## config.mk

```make
export PLATFORM = asap7
export DESIGN_NAME = control_unit_flat
export DESIGN_NICKNAME = d
export VERILOG_FILES = /design/src/rtl/ctrl_pkg.sv /design/src/rtl/control_unit_if.sv /design/src/rtl/ctrl_op_class.sv /design/src/rtl/control_unit.sv /design/src/flat_wrapper.sv
export SDC_FILE = /design/constraint.sdc
export NUM_CORES = 1
export LEC_CHECK = 0
export ABC_AREA = 1
export BUFFER_PORTS_ARGS = -buffer_cell BUFx3_ASAP7_75t_R
export CELL_PAD_IN_SITES_DETAIL_PLACEMENT = 1
export CELL_PAD_IN_SITES_GLOBAL_PLACEMENT = 1
export CORE_UTILIZATION = 36
export CORNER = BC
export DETAILED_ROUTE_END_ITERATION = 10
export PLACE_DENSITY = 0.84
export SYNTH_ARGS = -nofsm -noshare
export SYNTH_HDL_FRONTEND = slang
export SYNTH_SLANG_ARGS = --single-unit
export TNS_END_PERCENT = 10
```

## constraint.sdc

```tcl
# times in ps, capacitances in fF
create_clock -name clk -period 180 [get_ports clk]
set_clock_uncertainty 5 [all_clocks]
set_input_delay 18 -clock clk [delete_from_list [all_inputs] [get_ports clk]]
set_output_delay 18 -clock clk [all_outputs]
set_load 5 [all_outputs]
```

## src/rtl/ctrl_pkg.sv

```systemverilog
// ctrl_pkg: opcodes, state encoding, bus-driver/load bit map, ALU opcodes and instruction classes for control_unit
package ctrl_pkg;
  localparam logic [4:0] OP_LD = 5'd0, OP_LDI = 5'd1, OP_ST = 5'd2, OP_ADD = 5'd3, OP_SUB = 5'd4,
                         OP_AND = 5'd5, OP_OR = 5'd6, OP_SHR = 5'd7, OP_SHRA = 5'd8, OP_SHL = 5'd9,
                         OP_ROR = 5'd10, OP_ROL = 5'd11, OP_ADDI = 5'd12, OP_ANDI = 5'd13, OP_ORI = 5'd14,
                         OP_MUL = 5'd15, OP_DIV = 5'd16, OP_NEG = 5'd17, OP_NOT = 5'd18, OP_BR = 5'd19,
                         OP_JR = 5'd20, OP_JAL = 5'd21, OP_IN = 5'd22, OP_OUT = 5'd23, OP_MFHI = 5'd24,
                         OP_MFLO = 5'd25, OP_NOP = 5'd26, OP_HALT = 5'd27;
  typedef enum logic [3:0] {S_RST, S_T0, S_T1, S_T2, S_T3, S_T4, S_T5, S_T6, S_T7, S_HALT} state_e;
  // drv is 11 bits wide; bit 10 is reserved and never driven
  localparam int DRV_W = 11;
  localparam int D_PC = 0, D_ZLO = 1, D_ZHI = 2, D_HI = 3, D_LO = 4, D_MDR = 5, D_C = 6, D_INP = 7,
                 D_R = 8, D_BA = 9;
  // eleven load strobes, one per register listed for the datapath
  localparam int LD_W = 11;
  localparam int L_MAR = 0, L_MDR = 1, L_PC = 2, L_IR = 3, L_Y = 4, L_Z = 5, L_HI = 6, L_LO = 7,
                 L_R = 8, L_OUTP = 9, L_CON = 10;
  // gsel = {Gra, Grb, Grc}
  localparam int G_A = 2, G_B = 1, G_C = 0;
  localparam logic [4:0] ALU_ADD = OP_ADD, ALU_AND = OP_AND, ALU_OR = OP_OR;
  typedef enum logic [4:0] {C_RTYPE, C_IMM, C_UNARY, C_MULDIV, C_LD, C_LDI, C_ST, C_BR, C_JR, C_JAL,
                            C_IN, C_OUT, C_MFHI, C_MFLO, C_NOP, C_HALT, C_ILL} op_class_e;
endpackage

```

## src/rtl/control_unit_if.sv

```systemverilog
// control_unit_if: sequencer <-> datapath bundle
//   master (control_unit): in ir_op, con; out alu_op, drv, ld, gsel, Read, RAM_write_enable, IncPC, run, illegal
//   slave  (datapath): the mirror image
interface control_unit_if;
  import ctrl_pkg::*;
  logic [4:0] ir_op;
  logic con;
  logic [4:0] alu_op;
  logic [DRV_W-1:0] drv;
  logic [LD_W-1:0] ld;
  logic [2:0] gsel;
  logic Read;
  logic RAM_write_enable;
  logic IncPC;
  logic run;
  logic illegal;
  modport master (input ir_op, con,
                  output alu_op, drv, ld, gsel, Read, RAM_write_enable, IncPC, run, illegal);
  modport slave (output ir_op, con,
                 input alu_op, drv, ld, gsel, Read, RAM_write_enable, IncPC, run, illegal);
endinterface

```

## src/rtl/ctrl_op_class.sv

```systemverilog
// ctrl_op_class: combinational opcode -> instruction class map
//   in ir_op (5); out op_class
//   CTRL_MULDIV_EN: when undefined, mul/div decode as illegal
module ctrl_op_class
  import ctrl_pkg::*;
(
  input  logic [4:0] ir_op,
  output op_class_e  op_class
);
  always_comb begin
    op_class = C_ILL;
    case (ir_op) inside
      OP_LD: op_class = C_LD;
      OP_LDI: op_class = C_LDI;
      OP_ST: op_class = C_ST;
      [OP_ADD:OP_ROL]: op_class = C_RTYPE;
      [OP_ADDI:OP_ORI]: op_class = C_IMM;
`ifdef CTRL_MULDIV_EN
      OP_MUL, OP_DIV: op_class = C_MULDIV;
`else
      OP_MUL, OP_DIV: op_class = C_ILL;
`endif
      OP_NEG, OP_NOT: op_class = C_UNARY;
      OP_BR: op_class = C_BR;
      OP_JR: op_class = C_JR;
      OP_JAL: op_class = C_JAL;
      OP_IN: op_class = C_IN;
      OP_OUT: op_class = C_OUT;
      OP_MFHI: op_class = C_MFHI;
      OP_MFLO: op_class = C_MFLO;
      OP_NOP: op_class = C_NOP;
      OP_HALT: op_class = C_HALT;
      default: op_class = C_ILL;
    endcase
  end
endmodule

```

## src/rtl/control_unit.sv

```systemverilog
// control_unit: hardwired Moore T-state sequencer for the Mini SRC datapath
//   clk: rising-edge clock; clr: asynchronous active-low reset
//   bus (control_unit_if.master): ir_op/con in; alu_op, drv, ld, gsel, strobes, run, illegal out
//   CTRL_MULDIV_EN: enables mul/div microcode (see ctrl_op_class)
module control_unit
  import ctrl_pkg::*;
(
  input logic clk,
  input logic clr,
  control_unit_if.master bus
);
  state_e state_q, state_d;
  op_class_e cls;
  ctrl_op_class u_class (.ir_op(bus.ir_op), .op_class(cls));
  always_ff @(posedge clk or negedge clr)
    if (!clr) state_q <= S_RST;
    else state_q <= state_d;
  always_comb begin
    state_d = state_q;
    case (state_q)
      S_RST: state_d = S_T0;
      S_T0: state_d = S_T1;
      S_T1: state_d = S_T2;
      S_T2: state_d = cls == C_NOP ? S_T0 : S_T3;
      S_T3: state_d = cls == C_HALT ? S_HALT :
                      cls inside {C_JR, C_IN, C_OUT, C_MFHI, C_MFLO, C_ILL} ? S_T0 : S_T4;
      S_T4: state_d = cls inside {C_UNARY, C_JAL} ? S_T0 : S_T5;
      S_T5: state_d = cls inside {C_RTYPE, C_IMM, C_LDI} ? S_T0 : S_T6;
      S_T6: state_d = cls inside {C_LD, C_ST} ? S_T7 : S_T0;
      S_T7: state_d = S_T0;
      S_HALT: state_d = S_HALT;
      default: state_d = S_RST;
    endcase
  end
  always_comb begin
    bus.alu_op = '0;
    bus.drv = '0;
    bus.ld = '0;
    bus.gsel = '0;
    bus.Read = 1'b0;
    bus.RAM_write_enable = 1'b0;
    bus.IncPC = 1'b0;
    bus.illegal = 1'b0;
    bus.run = !(state_q inside {S_RST, S_HALT});
    case (state_q)
      S_T0: begin
        bus.drv[D_PC] = 1'b1;
        bus.ld[L_MAR] = 1'b1;
        bus.ld[L_Z] = 1'b1;
        bus.IncPC = 1'b1;
      end
      S_T1: begin
        bus.drv[D_ZLO] = 1'b1;
        bus.ld[L_PC] = 1'b1;
        bus.ld[L_MDR] = 1'b1;
        bus.Read = 1'b1;
      end
      S_T2: begin
        bus.drv[D_MDR] = 1'b1;
        bus.ld[L_IR] = 1'b1;
      end
      S_T3: case (cls)
        C_RTYPE, C_IMM: begin
          bus.gsel[G_B] = 1'b1;
          bus.drv[D_R] = 1'b1;
          bus.ld[L_Y] = 1'b1;
        end
        C_UNARY: begin
          bus.gsel[G_B] = 1'b1;
          bus.drv[D_R] = 1'b1;
          bus.alu_op = bus.ir_op;
          bus.ld[L_Z] = 1'b1;
        end
        C_MULDIV: begin
          bus.gsel[G_A] = 1'b1;
          bus.drv[D_R] = 1'b1;
          bus.ld[L_Y] = 1'b1;
        end
        C_LD, C_LDI, C_ST: begin
          bus.gsel[G_B] = 1'b1;
          bus.drv[D_BA] = 1'b1;
          bus.ld[L_Y] = 1'b1;
        end
        C_BR, C_JR, C_OUT: begin
          bus.gsel[G_A] = 1'b1;
          bus.drv[D_R] = 1'b1;
          bus.ld[L_CON] = cls == C_BR;
          bus.ld[L_PC] = cls == C_JR;
          bus.ld[L_OUTP] = cls == C_OUT;
        end
        C_JAL: begin
          bus.drv[D_PC] = 1'b1;
          bus.gsel[G_B] = 1'b1;
          bus.ld[L_R] = 1'b1;
        end
        C_IN, C_MFHI, C_MFLO: begin
          bus.drv[D_INP] = cls == C_IN;
          bus.drv[D_HI] = cls == C_MFHI;
          bus.drv[D_LO] = cls == C_MFLO;
          bus.gsel[G_A] = 1'b1;
          bus.ld[L_R] = 1'b1;
        end
        C_ILL: bus.illegal = 1'b1;
        default: ;
      endcase
      S_T4: case (cls)
        C_RTYPE, C_MULDIV: begin
          bus.gsel[G_C] = cls == C_RTYPE;
          bus.gsel[G_B] = cls == C_MULDIV;
          bus.drv[D_R] = 1'b1;
          bus.alu_op = bus.ir_op;
          bus.ld[L_Z] = 1'b1;
        end
        C_IMM, C_LD, C_LDI, C_ST: begin
          bus.drv[D_C] = 1'b1;
          bus.alu_op = cls != C_IMM || bus.ir_op == OP_ADDI ? ALU_ADD :
                       bus.ir_op == OP_ANDI ? ALU_AND : ALU_OR;
          bus.ld[L_Z] = 1'b1;
        end
        C_UNARY: begin
          bus.drv[D_ZLO] = 1'b1;
          bus.gsel[G_A] = 1'b1;
          bus.ld[L_R] = 1'b1;
        end
        C_BR: begin
          bus.drv[D_PC] = 1'b1;
          bus.ld[L_Y] = 1'b1;
        end
        C_JAL: begin
          bus.gsel[G_A] = 1'b1;
          bus.drv[D_R] = 1'b1;
          bus.ld[L_PC] = 1'b1;
        end
        default: ;
      endcase
      S_T5: case (cls)
        C_RTYPE, C_IMM, C_LDI: begin
          bus.drv[D_ZLO] = 1'b1;
          bus.gsel[G_A] = 1'b1;
          bus.ld[L_R] = 1'b1;
        end
        C_MULDIV, C_LD, C_ST: begin
          bus.drv[D_ZLO] = 1'b1;
          bus.ld[L_LO] = cls == C_MULDIV;
          bus.ld[L_MAR] = cls != C_MULDIV;
        end
        C_BR: begin
          bus.drv[D_C] = 1'b1;
          bus.alu_op = ALU_ADD;
          bus.ld[L_Z] = 1'b1;
        end
        default: ;
      endcase
      S_T6: case (cls)
        C_MULDIV: begin
          bus.drv[D_ZHI] = 1'b1;
          bus.ld[L_HI] = 1'b1;
        end
        C_LD: begin
          bus.Read = 1'b1;
          bus.ld[L_MDR] = 1'b1;
        end
        C_ST: begin
          bus.gsel[G_A] = 1'b1;
          bus.drv[D_R] = 1'b1;
          bus.ld[L_MDR] = 1'b1;
        end
        C_BR: begin
          bus.drv[D_ZLO] = 1'b1;
          bus.ld[L_PC] = bus.con;
        end
        default: ;
      endcase
      S_T7: case (cls)
        C_LD: begin
          bus.drv[D_MDR] = 1'b1;
          bus.gsel[G_A] = 1'b1;
          bus.ld[L_R] = 1'b1;
        end
        C_ST: bus.RAM_write_enable = 1'b1;
        default: ;
      endcase
      default: ;
    endcase
  end
endmodule

```

## src/flat_wrapper.sv

```systemverilog
// flat-port wrapper written by rule: the top's interface ports become plain ports
module control_unit_flat import ctrl_pkg::*;
  (clk, clr, bus_ir_op, bus_con, bus_alu_op, bus_drv, bus_ld, bus_gsel, bus_Read, bus_RAM_write_enable, bus_IncPC, bus_run, bus_illegal);
  control_unit_if bus_i ();
  input logic clk;
  input logic clr;
  input wire logic [$bits(bus_i.ir_op)-1:0] bus_ir_op;
  input wire logic [$bits(bus_i.con)-1:0] bus_con;
  output wire logic [$bits(bus_i.alu_op)-1:0] bus_alu_op;
  output wire logic [$bits(bus_i.drv)-1:0] bus_drv;
  output wire logic [$bits(bus_i.ld)-1:0] bus_ld;
  output wire logic [$bits(bus_i.gsel)-1:0] bus_gsel;
  output wire logic [$bits(bus_i.Read)-1:0] bus_Read;
  output wire logic [$bits(bus_i.RAM_write_enable)-1:0] bus_RAM_write_enable;
  output wire logic [$bits(bus_i.IncPC)-1:0] bus_IncPC;
  output wire logic [$bits(bus_i.run)-1:0] bus_run;
  output wire logic [$bits(bus_i.illegal)-1:0] bus_illegal;
  assign bus_i.ir_op = bus_ir_op;
  assign bus_i.con = bus_con;
  assign bus_alu_op = bus_i.alu_op;
  assign bus_drv = bus_i.drv;
  assign bus_ld = bus_i.ld;
  assign bus_gsel = bus_i.gsel;
  assign bus_Read = bus_i.Read;
  assign bus_RAM_write_enable = bus_i.RAM_write_enable;
  assign bus_IncPC = bus_i.IncPC;
  assign bus_run = bus_i.run;
  assign bus_illegal = bus_i.illegal;
  control_unit u_core (.clk(clk), .clr(clr), .bus(bus_i));
endmodule
```

After elaboration in Yosys (flattened, before gate mapping)
Cells that the tools add are included.
W data, S select, Z words.
- add/subtract/negate cells: 0
- multiply operators: 0
- divide/modulo/power cells: 0
- order comparisons: 4
- equality and inequality tests: 44
- shift-type cells: 0
- muxes and demuxes: 80
- bitwise operators: 0
- reduce and logical (&&, ||, !) cells: 30
- operators with widths (kind ; number):
    $mux W5 ; 18
    $eq A5 B5 Y1 const B ; 13
    $eq A5 B4 Y1 const B ; 11
    $pmux W4 S9 ; 1
    $mux W1 ; 32
    $reduce_or A7 Y1 ; 3
    $eq A5 B3 Y1 const B ; 4
    $reduce_or A3 Y1 ; 6
    $eq A4 B3 Y1 const B ; 4
    $pmux W1 S4 ; 4
    $eq A5 B2 Y1 const B ; 3
    $pmux W5 S3 ; 1
    $mux W2 ; 7
    $pmux W1 S2 ; 7
    $mux W3 ; 4
    $reduce_or A2 Y1 ; 6
    $eq A5 B1 Y1 const B ; 2
    $le A5 B4 Y1 const B ; 2
    $logic_not A5 Y1 ; 2
    $pmux W5 S2 ; 1
    $eq A4 B2 Y1 const B ; 2
    $eq A4 B4 Y1 const B ; 2
    $mux W4 ; 2
    $reduce_or A4 Y1 ; 2
    15 further kinds ; 19
- bits in registers: 4
- latch bits: 0
- bits in writable memories: 0
- ROM bits: 0
- input bits: 8
- output and inout port bits: 35
- logic and storage cells: 159
- memories kept: 0

Logic depth before layout (Yosys ltp)
Gate-level depths: netlist (run 1).
- depth in word-level cells: 22
- depth in mapped cells: 9
- depth with buffers taken out: 8

Modules after synthesis
A second synthesis (run 1) with hierarchy kept.
- cells, all modules: 211
- area, all modules: 23.182 µm²
- modules (own cells, without submodules) (module ; times used ; cells an instance ; area an instance (µm²) ; sequential area each (µm²)):
    control_unit ; 1 ; 181 ; 20.310 ; 1.516
    ctrl_op_class ; 1 ; 30 ; 2.872 ; 0.000

Worst setup path after synthesis (run 1)
No wires, ideal clock.
- kind: reg2out
- from: register u_core.state_q[2]
- to: output bus_ld[8]
- arrival time: 176.8 ps
- required time: 157.0 ps
- path slack: -19.8 ps
- stages on the path, launching flop included: 8
- buffers on the path: 0
- cell sequence: DFFASRHQNx1 -> INVx1 -> NAND2x1 -> NOR2x1 -> NAND3x1 -> NAND2x1 -> NOR2x1 -> NAND2x1
- longest elaborated chain between the ends: 2
- elaborated cells between the ends (all ways): 5
- classes of those cells: eq/ne (4); mux (1)
- ends and longest elaborated chain (element ; RTL line ; RTL):
    start: declaration ; control_unit.sv:12 ; state_e state_q, state_d;
    start signal: assignment ; control_unit.sv:17 ; else state_q <= state_d;
    $eq A4 B4 Y1 or $eq A4 B3 Y1 (tied branches) ; control_unit.sv:45 ; case (state_q)
    $pmux W1 S4 * ; control_unit.sv:45 ;
    end: declaration ; flat_wrapper.sv:11 ; output wire logic [$bits(bus_i.ld)-1:0] bus_ld;
Every way passes the cells marked *; elsewhere a longest branch is shown, timed or not.

Worst setup path in the final report (run 1)
- from: register u_core.state_q[1]
- to: output bus_drv[8]
- longest elaborated chain between the ends: 2
- elaborated cells between the ends (all ways): 4
- classes of those cells: eq/ne (3); mux (1)
- ends and longest elaborated chain (element ; RTL line ; RTL):
    $eq A4 B3 Y1 ; control_unit.sv:45 ;
    $pmux W1 S3 * ; control_unit.sv:45 ;
    end: declaration ; flat_wrapper.sv:10 ; output wire logic [$bits(bus_i.drv)-1:0] bus_drv;
Marked as above.

==> results_dict.tcl, run 1 <==
set metrics [dict create \
    worstPathArrival_ps 193 \
    setup_viol 32 \
    ant_nets 0 \
    wirelength_um 620 \
    post-route-drc-count 0 \
    cts_tree "built" \
    drive_gt1_share_pct 52.7 \
    clk_latency_ps 25 \
    placed_cell_area_um2 27.8 \
    largest-register "u_core.state_q" \
    max_freq_ghz 4.62 \
    syn_inst 190 \
    io_pins 43 \
    vdd_drop_max_mv 4.53 \
    vias 1922 \
    crit_fanout 5 \
    cts.sinks 4 \
    port_buffers 38 \
    via_per_inst 5.77 \
    yosys_warnings 1 \
    nFillCells 456 \
    htree_levels 1 \
    reg2reg_from "u_core.state_q[2]" \
    die_area_um2 89.2 \
    gr-total-overflow 0 \
    hold_class "in2async" \
    tns_ps -696 \
    cts_root_buf "BUFx2" \
    num_antenna_cells 0 \
    timing.hold.ws_ps 3.76 \
    yosys-top-cells-area "NOR2x1, NAND2x1, OAI21x1, DFFASRHQNx1, NOR2x2" \
    violations "setup timing" \
    tightest_slew_ps 41.9 \
    fin_crit_sh_pct 120 \
    synth_top_cell_area_share_pct 15.4 \
    cap_viol_max_count 0 \
    synth_seq_cells 4 \
    grt_usage_pct 8.55 \
    die_h_um 9.44 \
    timing.rr.end "u_core.state_q[1]" \
    finalHoldViolCount 0 \
    start_util_pct 37.0 \
    critPathKind "reg2out" \
    rsz0062_at_grt "yes" \
    crit_required_ps 157 \
    grt_first_pass_wirelength_um 963 \
    die_x_um 9.44 \
    ys_top_cells_by_count "NOR2x1, NAND2x1, INVx1, OAI21x1, AND2x2" \
    synth_most_common_cell "NOR2x1" \
    coreArea_um2 53.9 \
    power_density_nw_per_um2 28200 \
    ys_seq_area_share_pct 7.60 \
    status "finished, violations left" \
    m4_length_um 39 \
    synth_area_um2 19.9 \
    ys_types 34 \
    wl_per_cell_um 1.86 \
    yosys_most_used_dff "DFFASRHQNx1" \
    drt_iter0_drc 14 \
    synth_top_area_cell "NOR2x1" \
    biggestRegsByFlops "u_core.state_q: 4 flops" \
    finalWorstSetupSlack_ps -36.3 \
    fin_area_um2 30.0 \
    first_pass_iters 2 \
    reg2reg_slack_ps -2 \
    cp-end-kind "primary output" \
    wl_m3_um 320 \
    area_growth_pct 50.2 \
    place_congestion 0.547 \
    cp-start-kind "flip-flop" \
    p_leak_nw 21.7 \
    clockBufferDepth 2 \
    drt-m2-wl_um 232 \
    largest_reg_flops 4 \
    synthArstFlopShare_pct 100 \
    synth_area_per_cell_um2 0.105 \
    rows 27 \
    fin_crit_ps 216 \
    reg2regPathDepth 6 \
    dp_hpwl_um 504 \
    grt_max_degree 9 \
    grt_pass1_vias 2000 \
    slew_headroom_pct 86.9 \
    nets 289 \
    slew_violations 0 \
    cts_buffers 3 \
    clkTransAtPathRegs_ps 7 \
]
worst max-delay path: stages (launching register included):
cell and delay [ps]:
DFFASRHQNx1 41, BUFx3 20, NAND2x2 13, NOR2x2 19
INVx8 10, NOR2x1 17, AOI21x1 15, NAND3x1 9
BUFx3 18
layer usage:
metal / vias up / track usage (%) / share of wire (%)
M1: 766 / - / -
M2: 1021 / 17.8 / 37
M5: 0 / 2.56 / 4.4
M6: 0 / 0 / 0
M4: 32 / 1.90 / 6.3
M3: 103 / 18.8 / 52
M7: - / 0 / 0
stage by stage:
step / worst slack [ps] / util [%] / std cells / total power [mW]
3_5_place_dp: -15.5 / 51.5 / 321 / 0.706
2_1_floorplan: -9.68 / - / 196 / 0.494
4_1_cts: -33.8 / 55.0 / 332 / 0.823
6_report: -36.3 / 55.6 / 333 / 0.845
5_1_grt: -42.5 / 55.6 / 333 / 0.871
3_3_place_gp: -11.8 / 51.5 / 321 / 0.697
power breakdown:
part / switching (mW) / internal (mW)
clock network: 0.0140 / 0.0219
registers: 0.00813 / 0.0492
logic: 0.421 / 0.330
final cells by class:
cell class | count | area [um^2] | area share, %
Multi-Input combinational cell | 145 | 16.3 | 54.4
Sequential cell | 4 | 1.52 | 5.06
Clock buffer | 3 | 0.219 | 0.730
Inverter | 29 | 1.53 | 5.11
Tie cell | 8 | 0.350 | 1.17
Timing Repair Buffer | 90 | 8.49 | 28.3
Tap cell | 54 | 1.57 | 5.26
what timing repair did:
action                                  CTS  global route
cloned                                    0             0
pin swaps                                13             5
endpoints found under the hold margin     4             0
setup buffers                             6             1
gates resized for setup                  22             5
hold buffers                              2             0
endpoints found under the setup margin   33            34
kinds of logic after synthesis:
group,count (synthesis),share of synthesized area [%]
other cells,2,0.439
compound gates,36,21.1
simple gates,109,56.7
buf+inv,39,14.2
flops,4,7.60
cells in the final DEF (no fill, tap or decap), drive strengths merged, types with 5 or more instances in the layout:
cell / n
BUF: 93
NOR2: 44
NAND2: 34
INV: 29
OAI21: 14
AND2: 11
AOI21: 10
NAND3: 6
AND3: 5
NOR3: 5
worst max-delay path by stage:
stage | from | end | slack [ps] | cells past startpoint
after detailed placement | u_core.state_q[0] | bus_ld[8] | -15 | 8
after CTS | u_core.state_q[0] | bus_alu_op[0] | -34 | 9
after global routing | u_core.state_q[0] | bus_alu_op[0] | -42 | 9
after global placement | u_core.state_q[2] | bus_ld[8] | -12 | 8
final | u_core.state_q[1] | bus_drv[8] | -36 | 8
after floorplan | u_core.state_q[2] | bus_alu_op[0] | -10 | 7
(Power assumes the default switching activity.)
==> inputs of run 2 (changes only) <==
--- a/config.mk
+++ b/config.mk
@@ -7,12 +7,12 @@
 export LEC_CHECK = 0
 export ABC_AREA = 1
 export BUFFER_PORTS_ARGS = -buffer_cell BUFx3_ASAP7_75t_R
-export CELL_PAD_IN_SITES_DETAIL_PLACEMENT = 1
-export CELL_PAD_IN_SITES_GLOBAL_PLACEMENT = 1
-export CORE_UTILIZATION = 36
+export CELL_PAD_IN_SITES_DETAIL_PLACEMENT = 2
+export CELL_PAD_IN_SITES_GLOBAL_PLACEMENT = 2
+export CORE_UTILIZATION = 29
 export CORNER = BC
 export DETAILED_ROUTE_END_ITERATION = 10
-export PLACE_DENSITY = 0.84
+export PLACE_DENSITY = 0.85
 export SYNTH_ARGS = -nofsm -noshare
 export SYNTH_HDL_FRONTEND = slang
 export SYNTH_SLANG_ARGS = --single-unit
==> results_dict.tcl, run 2 (synthesized netlist as in run 1, its figures left out) <==
set metrics [dict create \
    dp_hpwl_um 590 \
    tightest_slew_ps 42.9 \
    reg2reg_slack_ps -3 \
    critPathCapture "bus_alu_op[1]" \
    status "finished, violations left" \
    coreArea_um2 66.9 \
    fin_crit_sh_pct 122 \
    final_cell_mix "BUFx3, NOR2x1, NAND2x1" \
    crit_required_ps 157 \
    reg2regPathDepth 6 \
    wl_per_cell_um 1.91 \
    cts_tree "built" \
    grt_first_pass_wirelength_um 1080 \
    ant_nets 0 \
    rsz0062_at_grt "yes" \
    clkTransAtPathRegs_ps 7 \
    pre_cts_ws_ps -16.0 \
    power_mw 0.850 \
    rows 30 \
    reg2reg_from "u_core.state_q[3]" \
    finalHoldViolCount 0 \
    grt_max_degree 10 \
    fin_crit_ps 219 \
    nets 299 \
    slowest_delay_ps 50 \
    die_x_um 10.3 \
    post-route-drc-count 0 \
    place_congestion 0.550 \
    die_h_um 10.3 \
    clk_latency_ps 25 \
    die_area_um2 106 \
    p_leak_nw 23.1 \
    drt_iter0_drc 26 \
    cp-end-kind "primary output" \
    layout_commonest_cell "BUFx3" \
    io_pins 43 \
    biggestRegsByFlops "u_core.state_q: 4 flops" \
    cts_root_buf "BUFx2" \
    finalWorstSetupSlack_ps -39.1 \
    crit_chain "BUFx3 > NAND2x2 > NOR2x2 > INVx8 > NOR2x2 > OAI21x1 > OAI21x1 > BUFx3" \
    hold_class "in2async" \
    nFillCells 505 \
    max_freq_ghz 4.56 \
    slew_headroom_pct 86.6 \
    wirelength_um 668 \
    critPathLaunch "u_core.state_q[1]" \
    timing.rr.end "u_core.state_q[1]" \
    cp-start-kind "flip-flop" \
    port_buffers 38 \
    cts_buffers 3 \
    via_per_inst 5.52 \
    start_util_pct 29.8 \
    cp_slowest_cell "DFFASRHQNx1" \
    vias 1925 \
    cap_viol_max_count 0 \
    slew_violations 0 \
    crit_fanout 5 \
    num_antenna_cells 0 \
    violations "setup timing" \
    largest-register "u_core.state_q" \
    gr-total-overflow 0 \
    grt_usage_pct 7.93 \
    critPathKind "reg2out" \
    htree_levels 1 \
    largest_reg_flops 4 \
    clockBufferDepth 2 \
    cts.sinks 4 \
    drive_gt1_share_pct 55.4 \
    power_density_nw_per_um2 27100 \
    grt_pass1_vias 2105 \
    first_pass_iters 3 \
    worstPathArrival_ps 196 \
    setup_viol 32 \
    vdd_drop_max_mv 5.72 \
    area_growth_pct 57.2 \
]
## run 2: cell types whose count changed in the layout (fill, tap and decap cells not counted)
cell / before / now
AND2x2: 9 / 7
AND2x4: 2 / 4
BUFx3: 77 / 84
BUFx6f: 11 / 14
INVx1: 18 / 15
INVx2: 9 / 12
NAND2x1: 22 / 23
NAND2x2: 12 / 11
NOR2x1: 29 / 28
NOR2x2: 15 / 16
## run 2: layer usage
layer | wire length [um] | GRT usage, % | up-vias | part of all wire, %
M3 | 376 | 19.2 | 64 | 56
M2 | 251 | 15.7 | 1051 | 38
M5 | 16 | 1.60 | 0 | 2.4
M6 | 0 | 0 | 0 | 0
M7 | 0 | 0 | - | 0
M1 | - | - | 786 | -
M4 | 23 | 1.09 | 24 | 3.4
## run 2: layout make-up
cell class | count | area [um^2] | share of cell area (%)
tie cells | 8 | 0.350 | 1.12
inverters | 29 | 1.57 | 5.02
clock buffers | 3 | 0.219 | 0.698
repair buffers | 100 | 9.54 | 30.4
flip-flops and latches | 4 | 1.52 | 4.84
multi-input cells | 145 | 16.4 | 52.3
well taps | 60 | 1.75 | 5.58
## run 2: worst max-delay path, delay by kind of cell, from the launching register on
family | cells | cell delay [ps]
compound gates | 2 | 23
buf+inv | 3 | 49
simple gates | 3 | 44
flops | 1 | 50
## run 2: stage by stage
stage / util, % / hold slack (ps) / instances / TNS [ps] / instance area [um^2]
5_1_grt: 46.8 / 4.60 / 349 / -964 / 31.3
2_1_floorplan: - / -3.90 / 196 / -65.3 / 20.4
6_report: 46.8 / 4.42 / 349 / -779 / 31.3
3_3_place_gp: 43.2 / 7.18 / 337 / -114 / 28.9
4_1_cts: 46.4 / 4.33 / 349 / -725 / 31.0
3_5_place_dp: 43.2 / 7.51 / 337 / -154 / 28.9
## run 2: worst min path at each step
stage,from,endpoint,depth (start not counted)
3_3_place_gp,clr,u_core.state_q[0],1
2_1_floorplan,clr,u_core.state_q[0],0
6_report,clr,u_core.state_q[0],3
3_5_place_dp,clr,u_core.state_q[0],1
5_1_grt,clr,u_core.state_q[0],3
4_1_cts,clr,u_core.state_q[0],3
## run 2: where the power goes
group	leakage (nW)	switching [mW]	total, mW	internal, mW
combinational	22.5	0.418	0.750	0.332
clock	0.130	0.0134	0.0353	0.0219
sequential	0.446	0.0151	0.0644	0.0493
## run 2: repair_timing
item                       4_1_cts  5_1_grt
pin swaps                       20       14
hold endpoints to repair         4        0
cloned                           0        0
setup endpoints to repair       32       34
gates resized for setup         28        7
hold buffers                     2        0
setup buffers                    7        0
==> inputs of run 3 (changes only) <==
--- a/config.mk
+++ b/config.mk
@@ -11,6 +11,7 @@
 export CELL_PAD_IN_SITES_GLOBAL_PLACEMENT = 2
 export CORE_UTILIZATION = 29
 export CORNER = BC
+export CTS_BUF_LIST = BUFx4_ASAP7_75t_R BUFx8_ASAP7_75t_R
 export DETAILED_ROUTE_END_ITERATION = 10
 export PLACE_DENSITY = 0.85
 export SYNTH_ARGS = -nofsm -noshare
==> results_dict.tcl, run 3 (synthesized netlist as in run 1, its figures left out) <==
set metrics [dict create \
    status "finished, violations left" \
    violations "setup timing" \
    dp_cells 337 \
    cap_viol_max_count 0 \
    die_x_um 10.3 \
    largest-register "u_core.state_q" \
    biggestRegsByFlops "u_core.state_q: 4 flops" \
    crit_required_ps 157 \
    tightest_slew_ps 43.0 \
    reg2reg_slack_ps -4 \
    post-route-drc-count 0 \
    first_pass_iters 3 \
    tns_ps -1036 \
    final_cell_mix "BUFx3, NOR2x1, NAND2x1" \
    cp-end-kind "primary output" \
    finalNonFillerCells 352 \
    ant_nets 0 \
    vias 1925 \
    hold_class "in2async" \
    cp-start-kind "flip-flop" \
    nets 302 \
    finalWorstSetupSlack_ps -46.6 \
    reg2regPathDepth 6 \
    utilization_pct 47.3 \
    wirelength_um 691 \
    fin_crit_ps 227 \
    cts_buffers 3 \
    cp_slowest_cell "DFFASRHQNx1" \
    grt_first_pass_wirelength_um 1120 \
    reg2reg_from "u_core.state_q[3]" \
    power_density_nw_per_um2 27600 \
    clk_latency_ps 33 \
    rows 30 \
    timing.hold.ws_ps 8.86 \
    critPathLaunch "u_core.state_q[1]" \
    clkTransAtPathRegs_ps 7 \
    finalHoldViolCount 0 \
    start_util_pct 29.8 \
    coreArea_um2 66.9 \
    die_h_um 10.3 \
    place_congestion 0.550 \
    grt_max_degree 10 \
    num_antenna_cells 0 \
    cts_tree "built" \
    cts_root_buf "BUFx4" \
    io_pins 43 \
    largest_reg_flops 4 \
    port_buffers 38 \
    die_area_um2 106 \
    vdd_drop_max_mv 5.70 \
    pre_cts_ws_ps -16.0 \
    rsz0062_at_grt "yes" \
    slew_headroom_pct 86.6 \
    grt_pass1_vias 2137 \
    dp_hpwl_um 590 \
    p_leak_nw 23.5 \
    max_freq_ghz 4.41 \
    worstPathArrival_ps 204 \
    clockBufferDepth 2 \
    wl_per_cell_um 1.96 \
    slew_violations 0 \
    via_per_inst 5.47 \
    power_mw 0.873 \
    crit_chain "BUFx3 > NAND2x2 > NOR2x2 > INVx8 > NOR2x2 > OAI21x1 > OAI21x1 > BUFx3" \
    layout_commonest_cell "BUFx3" \
    setup_viol 33 \
    fin_crit_sh_pct 126 \
    drt_iter0_drc 13 \
    critPathKind "reg2out" \
    slowest_delay_ps 50 \
    grt_usage_pct 8.27 \
    cts.sinks 4 \
    fin_area_um2 31.7 \
    crit_fanout 5 \
    drive_gt1_share_pct 55.1 \
    htree_levels 1 \
    gr-total-overflow 0 \
    placed_cell_area_um2 28.9 \
    area_growth_pct 58.8 \
]
run 3: what timing repair did:
action                                 in CTS  in global routing
hold buffers                                3                  0
setup endpoints to repair                  32                 34
setup buffers                               8                  1
endpoints found under the hold margin       4                  0
gates resized for setup                    30                  4
pin swaps                                  21                  9
run 3: worst paths after layout:
| kind | end |
|---|---|
| max in group asynchronous | u_core.state_q[0] |
| hold / removal | u_core.state_q[3] |
| min in group clk | u_core.state_q[0] |
| setup / recovery | bus_alu_op[1] |
| hold reg to reg | u_core.state_q[0] |
| setup reg to reg | u_core.state_q[1] |
run 3: worst max-delay path: cells and delay by family, from the launching register on:
kind	cells	cell delay, ps
AO/OA/AOI/OAI	2	23
buffers and inverters	3	49
flip-flops	1	50
AND/OR/NAND/NOR	3	44
run 3: metal layers:
| layer | GRT usage, % | wire length, um | vias to the layer above |
|---|---|---|---|
| M1 | - | - | 792 |
| M2 | 15.9 | 253 | 1058 |
| M3 | 20.6 | 402 | 53 |
| M4 | 0.861 | 18 | 22 |
| M5 | 1.71 | 17 | 0 |
| M6 | 0 | 0 | 0 |
| M7 | 0 | 0 | - |
run 3: cell type report:
| type | instances | area (um^2) |
|---|---|---|
| Tap cell | 60 | 1.75 |
| Multi-Input combinational cell | 145 | 16.5 |
| Inverter | 29 | 1.55 |
| Timing Repair Buffer | 103 | 9.75 |
| Sequential cell | 4 | 1.52 |
| Clock buffer | 3 | 0.306 |
| Fill cell | 495 | 35.2 |
| Tie cell | 8 | 0.350 |
run 3: power breakdown:
group | switching, mW | total (mW) | internal, mW | leakage [nW]
clock network | 0.0125 | 0.0519 | 0.0394 | 0.228
registers | 0.0149 | 0.0641 | 0.0493 | 0.446
logic | 0.420 | 0.757 | 0.338 | 22.8
total | 0.447 | 0.873 | 0.426 | 23.5
